$ cat src/rtl/spi_reg_ctrl.sv
// spi_reg_ctrl: turns SPI byte frames (command byte + data bytes) into
// auto-incrementing single-word register bus reads/writes, prefetching read
// data so each MISO byte is loaded before the master clocks it out.
//
// state   | meaning
// --------+-----------------------------------------------------------
// S_IDLE  | no frame; spi_tx_data tracks the live status byte
// S_CMD   | frame open, waiting for the command byte
// S_WRITE | each received byte is written to the running address
// S_READ  | each received byte loads the prefetched word for MISO
module spi_reg_ctrl #(
    parameter int ADDR_W = 7
) (
    input  logic              clk,
    input  logic              rst,
    input  logic              spi_active,
    input  logic [7:0]        spi_rx_data,
    input  logic              spi_rx_valid,
    output logic [7:0]        spi_tx_data,
    output logic              bus_req,
    output logic              bus_we,
    output logic [ADDR_W-1:0] bus_addr,
    output logic [7:0]        bus_wdata,
    input  logic [7:0]        bus_rdata,
    input  logic              bus_ack,
    output logic              err_overrun,
    output logic              err_underrun
);

    typedef enum logic [1:0] {
        S_IDLE  = 2'd0,
        S_CMD   = 2'd1,
        S_WRITE = 2'd2,
        S_READ  = 2'd3
    } state_t;

    state_t             state_q;
    logic               active_q;
    logic [7:0]         tx_q;
    logic               req_q;
    logic               we_q;
    logic [ADDR_W-1:0]  addr_q;
    logic [7:0]         wdata_q;
    logic               ovr_q;
    logic               unr_q;
    logic [ADDR_W-1:0]  cur_q;
    logic [7:0]         pf_buf_q;
    logic               pf_valid_q;
    // outstanding read belongs to a stale address; its data must be dropped
    logic               discard_q;
    // a read of cur_q is owed as soon as the bus goes idle
    logic               refetch_q;

    logic [7:0]         status_d;
    logic               ack_d;
    logic               bus_free_d;
    logic               ack_good_d;
    logic               serve_ok_d;
    logic [7:0]         serve_data_d;
    logic [ADDR_W-1:0]  addr_nxt_d;

    // Status byte, ack qualification and the byte a READ rx would serve.
    // An ack landing with an rx byte counts as already prefetched.
    always_comb begin
        status_d     = {4'b1010, 1'b0, req_q, unr_q, ovr_q};
        ack_d        = req_q & bus_ack;
        bus_free_d   = ~req_q | bus_ack;
        ack_good_d   = ack_d & ~we_q & ~discard_q;
        serve_ok_d   = pf_valid_q | ack_good_d;
        serve_data_d = ack_good_d ? bus_rdata : pf_buf_q;
        addr_nxt_d   = cur_q + ADDR_W'(1);
    end

    // Frame sequencer, bus master and prefetch buffer in one registered FSM.
    always_ff @(posedge clk or posedge rst) begin
        if (rst) begin
            state_q    <= S_IDLE;
            active_q   <= 1'b0;
            tx_q       <= 8'hA0;
            req_q      <= 1'b0;
            we_q       <= 1'b0;
            addr_q     <= '0;
            wdata_q    <= 8'h00;
            ovr_q      <= 1'b0;
            unr_q      <= 1'b0;
            cur_q      <= '0;
            pf_buf_q   <= 8'h00;
            pf_valid_q <= 1'b0;
            discard_q  <= 1'b0;
            refetch_q  <= 1'b0;
        end else begin
            active_q <= spi_active;

            // completion of whatever is outstanding, in any state
            if (ack_d) begin
                req_q     <= 1'b0;
                discard_q <= 1'b0;
            end

            if (state_q != S_IDLE && !spi_active) begin
                // frame aborted/ended: let the bus finish, but drop its data
                state_q    <= S_IDLE;
                pf_valid_q <= 1'b0;
                refetch_q  <= 1'b0;
                discard_q  <= 1'b1;
            end else begin
                case (state_q)
                    S_IDLE: begin
                        tx_q <= status_d;
                        if (spi_active && !active_q) begin
                            state_q <= S_CMD;
                            ovr_q   <= 1'b0;
                            unr_q   <= 1'b0;
                        end
                    end

                    S_CMD: begin
                        if (spi_rx_valid) begin
                            cur_q <= spi_rx_data[ADDR_W-1:0];
                            if (spi_rx_data[7]) begin
                                state_q <= S_READ;
                                if (bus_free_d) begin
                                    req_q     <= 1'b1;
                                    we_q      <= 1'b0;
                                    addr_q    <= spi_rx_data[ADDR_W-1:0];
                                    discard_q <= 1'b0;
                                    refetch_q <= 1'b0;
                                end else begin
                                    discard_q <= 1'b1;
                                    refetch_q <= 1'b1;
                                end
                            end else begin
                                state_q <= S_WRITE;
                            end
                        end
                    end

                    S_WRITE: begin
                        if (spi_rx_valid) begin
                            cur_q <= addr_nxt_d;
                            if (bus_free_d) begin
                                req_q   <= 1'b1;
                                we_q    <= 1'b1;
                                addr_q  <= cur_q;
                                wdata_q <= spi_rx_data;
                            end else begin
                                ovr_q <= 1'b1;
                            end
                        end
                    end

                    S_READ: begin
                        if (spi_rx_valid) begin
                            tx_q       <= serve_ok_d ? serve_data_d : 8'hEE;
                            pf_valid_q <= 1'b0;
                            cur_q      <= addr_nxt_d;
                            if (!serve_ok_d) begin
                                unr_q <= 1'b1;
                            end
                            if (bus_free_d) begin
                                req_q     <= 1'b1;
                                we_q      <= 1'b0;
                                addr_q    <= addr_nxt_d;
                                discard_q <= 1'b0;
                                refetch_q <= 1'b0;
                            end else begin
                                discard_q <= 1'b1;
                                refetch_q <= 1'b1;
                            end
                        end else begin
                            if (ack_good_d) begin
                                pf_buf_q   <= bus_rdata;
                                pf_valid_q <= 1'b1;
                            end
                            // req_q low means the stale read has retired
                            if (refetch_q && !req_q) begin
                                req_q     <= 1'b1;
                                we_q      <= 1'b0;
                                addr_q    <= cur_q;
                                discard_q <= 1'b0;
                                refetch_q <= 1'b0;
                            end
                        end
                    end

                    default: state_q <= S_IDLE;
                endcase
            end
        end
    end

    assign spi_tx_data  = tx_q;
    assign bus_req      = req_q;
    assign bus_we       = we_q;
    assign bus_addr     = addr_q;
    assign bus_wdata    = wdata_q;
    assign err_overrun  = ovr_q;
    assign err_underrun = unr_q;

endmodule

$ cat config.mk
export PLATFORM = ihp-sg13g2
export DESIGN_NAME = spi_reg_ctrl
export DESIGN_NICKNAME = d
export VERILOG_FILES = /design/src/rtl/spi_reg_ctrl.sv
export SDC_FILE = /design/constraint.sdc
export NUM_CORES = 1
export LEC_CHECK = 0
export ABC_AREA = 1
export BUFFER_PORTS_ARGS = -buffer_cell sg13g2_buf_2
export CAP_MARGIN = 10
export CORE_ASPECT_RATIO = 1.1
export CORE_MARGIN = 24
export CORE_UTILIZATION = 51
export DETAILED_ROUTE_END_ITERATION = 8
export PLACE_DENSITY_LB_ADDON = 0.25
export RECOVER_POWER = 100
export SLEW_MARGIN = 20
export SYNTH_ARGS = -nofsm -noshare
export SYNTH_HDL_FRONTEND = slang
export SYNTH_SLANG_ARGS = --single-unit
$ cat constraint.sdc
create_clock -name clk -period 1.5 [get_ports clk]
set_clock_uncertainty 0.15 [all_clocks]
set_input_delay 0.225 -clock clk [delete_from_list [all_inputs] [get_ports clk]]
set_output_delay 0.225 -clock clk [all_outputs]
set_load 0.1 [all_outputs]
======== After elaboration in Yosys (flattened, before gate mapping) ========
Index checks and enable logic that the tools add are counted.
operators by class
  bitwise logic cells ..................... 10
  multiplexer cells ....................... 62
  eq/ne operators ......................... 19
  add/subtract/negate cells ............... 1
  reductions and logical operators ........ 28
operator list
  kind                                           number
  two-way mux 7 bit                              10
  two-way mux 1 bit                              36
  two-way mux 8 bit                              3
  one-hot mux 7 bit (3 select lines)             1
  inequality test 2 bit (second input constant)  9
  one-hot mux 8 bit (2 select lines)             1
  inequality test 3 bit (second input constant)  5
  one-hot mux 7 bit (2 select lines)             1
  AND reduction 4 bit                            3
  nonzero test 3 bit                             4
  AND reduction 5 bit                            2
  nonzero test 2 bit                             5
  AND reduction 3 bit                            3
  AND reduction 9 bit                            1
  one-hot mux 1 bit (2 select lines)             4
  adder 7 x 1 -> 7 bit (second input constant)   1
  AND reduction 7 bit                            1
  two-way mux 2 bit                              3
  one-hot mux 1 bit (3 select lines)             2
  inverter 1 bit                                 5
  equality test 2 bit (second input constant)    2
  inequality test 4 bit (second input constant)  1
  one-hot mux 2 bit (2 select lines)             1
  bitwise AND 1 bit                              3
  8 further kinds                                13
word-level totals
  output and inout bits ................... 27
  register bits ........................... 48
  logic and storage cells ................. 134

======== Longest topological paths before layout ========
  word-level depth ........................ 7
  gate-level depth with buffers ........... 10

======== Worst setup path after synthesis ========
Ideal clock, no wire load.
  kind .................................... register to register
  start point ............................. register req_q, in the netlist bus_req
  end point ............................... register wdata_q[3], in the netlist bus_wdata[3]
  period minus slack after synthesis ...... 1385 ps
  library setup time ...................... 126 ps
  arrival time ............................ 1109 ps
  cell stages (with the launch flop) ...... 5
  path buffers ............................ 1
  required time ........................... 1224 ps
  setup slack ............................. 115 ps
  path through ............................ dfrbpq_1 -> nand2_1 -> nand4_1 -> buf_2 -> mux2_1
between the ends
  word-level cells in the longest chain between the ends .. 3
RTL lines
  item                                  line  text
  from (decl)                           40    logic req_q;
  from (signal assigned)                80    req_q <= 1'b0;
  from (signal assigned)                96    req_q <= 1'b0;
  from (signal assigned)                123   req_q <= 1'b1;
  inverter 1 bit                        67    bus_free_d = ~req_q | bus_ack;
  OR 1 bit                              67
  AND reduction 4 bit (no source line)  -
  to (signal assigned)                  145   wdata_q <= spi_rx_data;
  to (decl)                             43    logic [7:0] wdata_q;
Every way passes these cells.
A chain may end at the register's enable or synchronous reset.

======== Worst setup path in the final report ========
  start point ............................. register we_q, in the netlist bus_we
  end point ............................... register tx_q[5], in the netlist spi_tx_data[5]
between the ends
  word-level cells in the longest chain between the ends .. 7
  elaborated cells on any way between the ends .. 8
  classes of those cells .................. mux: 4; bitwise: 4
RTL lines
  item                                                  line  text
  from (decl)                                           41    logic we_q;
  from (signal assigned)                                81    we_q <= 1'b0;
  from (signal assigned)                                124   we_q <= 1'b0;
  from (signal assigned)                                143   we_q <= 1'b1;
  inverter 1 bit (*)                                    68    ack_good_d = ack_d & ~we_q & ~discard_q;
  bitwise AND 1 bit (*) (2 in a row)                    68
  two-way mux 8 bit / OR 1 bit (equally long branches)  -
  two-way mux 8 bit (*)                                 154   tx_q <= serve_ok_d ? serve_data_d : 8'hEE;
  two-way mux 8 bit (*)                                 153   if (spi_rx_valid) begin
  one-hot mux 8 bit (2 select lines) (*)                107   case (state_q)
  to (signal assigned)                                  109   tx_q <= status_d;
  to (signal assigned)                                  154
  to (decl)                                             39    logic [7:0] tx_q;
Mark *: on every way between the ends. The rest lies on a longest branch, timed or not. The select of a mux whose other input is x is not followed.

==> flow_metrics.py <==
metrics = {
    "status": {
        "status": "complete, no violations",
    },
    "placement": {
        "placed_area_um2": 5138,
        "portBuffers": 47,
        "routabilityCongestion": 0.4958,
        "hpwl_um": 7268,
    },
    "setup_path": {
        "r2r_cells": 7,
        "cp-startpoint": "bus_we",
        "cp_top_family": "buffers and inverters",
        "path_class": "reg -> reg",
        "worst_path_max_delay_cell": "dfrbpq_1",
        "r2r_setup_slack_ns": 0.12,
        "critPathBufInv": 2,
        "path_depth": 7,
        "crit_path_cell_trace": "nor2_1 > nand3_1 > buf_1 > buf_1 > o21ai_1 > nand2_1 > o21ai_1",
        "worstReg2RegStart": "bus_we",
        "endpoint_kind": "register",
        "worstPathArrival_ns": 1.33,
        "cpPeakStageDelay_ns": 0.21,
        "cp-endpoint": "spi_tx_data[5]",
        "worstSetupStartpointType": "register",
        "crit_required_ns": 1.45,
        "crit_fanout": 8,
        "rr_endpoint": "spi_tx_data[5]",
    },
    "floorplan": {
        "rows": 25,
        "tapCellCount": 0,
        "io_pins": 48,
        "die-area_um2": 20550,
        "die_w_um": 138.9,
        "die_h_um": 148.0,
        "core_area_um2": 8573,
        "start_util_pct": 54.03,
    },
    "drt": {
        "post-route-drc-count": 0,
        "avgRoutedWirePerCell_um": 23.74,
        "drt.antenna.violating_nets": 0,
        "initialDrtViolationCount": 214,
        "vias": 2193,
        "finalWirelength_um": 8879,
        "via_per_inst": 5.864,
        "drt_pass1_iterations": 4,
    },
    "cells_and_area": {
        "mostFrequentLayoutCell": "nand2_1",
        "areaGrowthSynthToFinish_pct": 11.24,
        "nFillCells": 506,
        "final_area_um2": 5153,
        "nNetsFinal": 397,
        "final_cell_mix": "55 x nand2_1, 54 x buf_1, 48 x dfrbpq_1",
        "drive_above_1_share_pct": 11.23,
        "final_util_pct": 60.11,
        "n_antenna_cell": 0,
        "multi_input_area_um2": 1849,
        "regArea_um2": 2351,
    },
    "power_and_ir_drop": {
        "power.density_nw_per_um2": 1025,
        "finalPower_mw": 5.281,
        "ir_worst_vdd_mv": 10.61,
        "leakagePower_nw": 231.2,
    },
    "timing": {
        "finalHoldViolCount": 0,
        "slew_violations": 0,
        "setup_viol": 0,
        "maxSlewHeadroom_pct": 82.64,
        "fin_crit_sh_pct": 91.90,
        "rsz0062_at_grt": "no",
        "drv_fanout": 0,
        "setup_tns_ns": 0,
        "tightest_slew_ns": 0.4352,
        "fmax_mhz": 725.4,
        "min_period_ns": 1.379,
    },
    "synth": {
        "yosysWarningCount": 1,
        "synth-seq-cells": 48,
        "syn-num-nets": 322,
        "synth.avg_cell_area_um2": 15.39,
        "synth_area_um2": 4632,
        "yosysSeqAreaShare_pct": 50.77,
        "synth.distinct_cells": 28,
        "syn_inst": 301,
    },
    "grt": {
        "antenna_found_initial": 0,
        "grt_max_degree": 9,
        "grt_pass1_wl_um": 14690,
        "grt_usage_pct": 6.358,
        "grt_pass1_vias": 2339,
        "grt_overflow": 0,
    },
    "hold_path": {
        "hp-class": "in -> reg",
    },
    "clocking": {
        "clockBufferDepth": 2,
        "holdBufCountCts": 0,
        "cts_buffers": 9,
        "cts_resized": 0,
        "clk_pin_slew_worst_paths_ns": 0.05,
        "numClockSinks": 48,
        "cts_max_level": 3,
        "insertion_delay_ns": 0.23,
        "root_buffer": "buf_4",
        "cts_tree": "built",
        "postCtsSetupRepairBufs": 0,
    },
    "job": {
        "drv_cap": 0,
    },
}
worst register-to-register path, stage by stage, from the launching register on:
cell	delay, ns
dfrbpq_1	0.21
nor2_1	0.08
nand3_1	0.15
buf_1	0.18
buf_1	0.17
o21ai_1	0.17
nand2_1	0.09
o21ai_1	0.05
per-stage QoR:
step | hold slack [ns] | setup slack, ns | cells
after floorplan | 0.1072 | 0.07820 | 301
after global placement | 0.1280 | 0.1366 | 365
after detailed placement | 0.1323 | 0.1224 | 365
after CTS | 0.03249 | 0.1613 | 374
after global routing | 0.03292 | 0.03057 | 374
final | 0.03870 | 0.1215 | 374
cell type report:
cell class / instances / share of cell area (%)
Inverter: 39 / 4.542
Timing Repair Buffer: 74 / 11.41
Multi-Input combinational cell: 204 / 35.88
Clock buffer: 9 / 2.535
Sequential cell: 48 / 45.63
how the worst min path moves through the flow:
stage               depth (start not counted)  slack (ns)      startpoint            to
floorplan                                   0        0.11      spi_active      active_q
global placement                            2        0.13    bus_wdata[1]  bus_wdata[1]
detailed placement                          2        0.13     bus_addr[2]   bus_addr[2]
CTS                                         3        0.03  spi_rx_data[0]  bus_wdata[0]
global route                                3        0.03  spi_rx_data[0]  bus_wdata[0]
finish                                      3        0.04  spi_rx_data[0]  bus_wdata[0]
cell usage after synthesis (all sizes together):
library cell	count	area, µm²
a21o	1	12.70
a21oi	28	259.5
a221oi	2	29.03
a22oi	10	108.5
and2	2	18.14
buf	10	163.3
dfrbpq	48	2351
inv	39	235.9
mux2	7	127.0
nand2	55	406.4
nand2b	7	63.50
nand3	17	154.2
nand4	3	32.66
nor2	31	268.5
nor2b	3	30.84
nor3	4	50.80
o21ai	32	290.3
xnor2	1	14.52
xor2	1	14.52
cell families (layout without fill, tap and decap cells):
logic type	after synthesis	count (layout)	synth area share (%)
buffers and inverters	49	122	8.618
flip-flops	48	48	50.77
AO/OA/AOI/OAI	73	73	15.11
XOR/XNOR	2	2	0.6268
AND/OR/NAND/NOR	122	122	22.13
multiplexers	7	7	2.742
sequential cells by signal, indices dropped and copies added, names as in the netlist:
signal / count
pf_valid_q: 1
err_overrun: 1
pf_buf_q: 8
spi_tx_data: 8
discard_q: 1
bus_wdata: 8
bus_req: 1
state_q: 2
active_q: 1
bus_addr: 7
bus_we: 1
refetch_q: 1
err_underrun: 1
cur_q: 7
where the power goes:
| part | switching (mW) | internal [mW] |
|---|---|---|
| logic | 1.63 | 0.500 |
| clock network | 0.272 | 0.221 |
| registers | 0.222 | 2.44 |
layer usage:
layer	vias to the layer above	wire [µm]	share of wire [%]	track usage [%]
Metal2	985	4784	54	16.40
Metal5	-	0	0	0
Metal4	0	131	1.5	0
Metal3	27	3962	45	9.835
Metal1	1181	-	-	-
No activity file was read; power rests on OpenSTA's default activity.
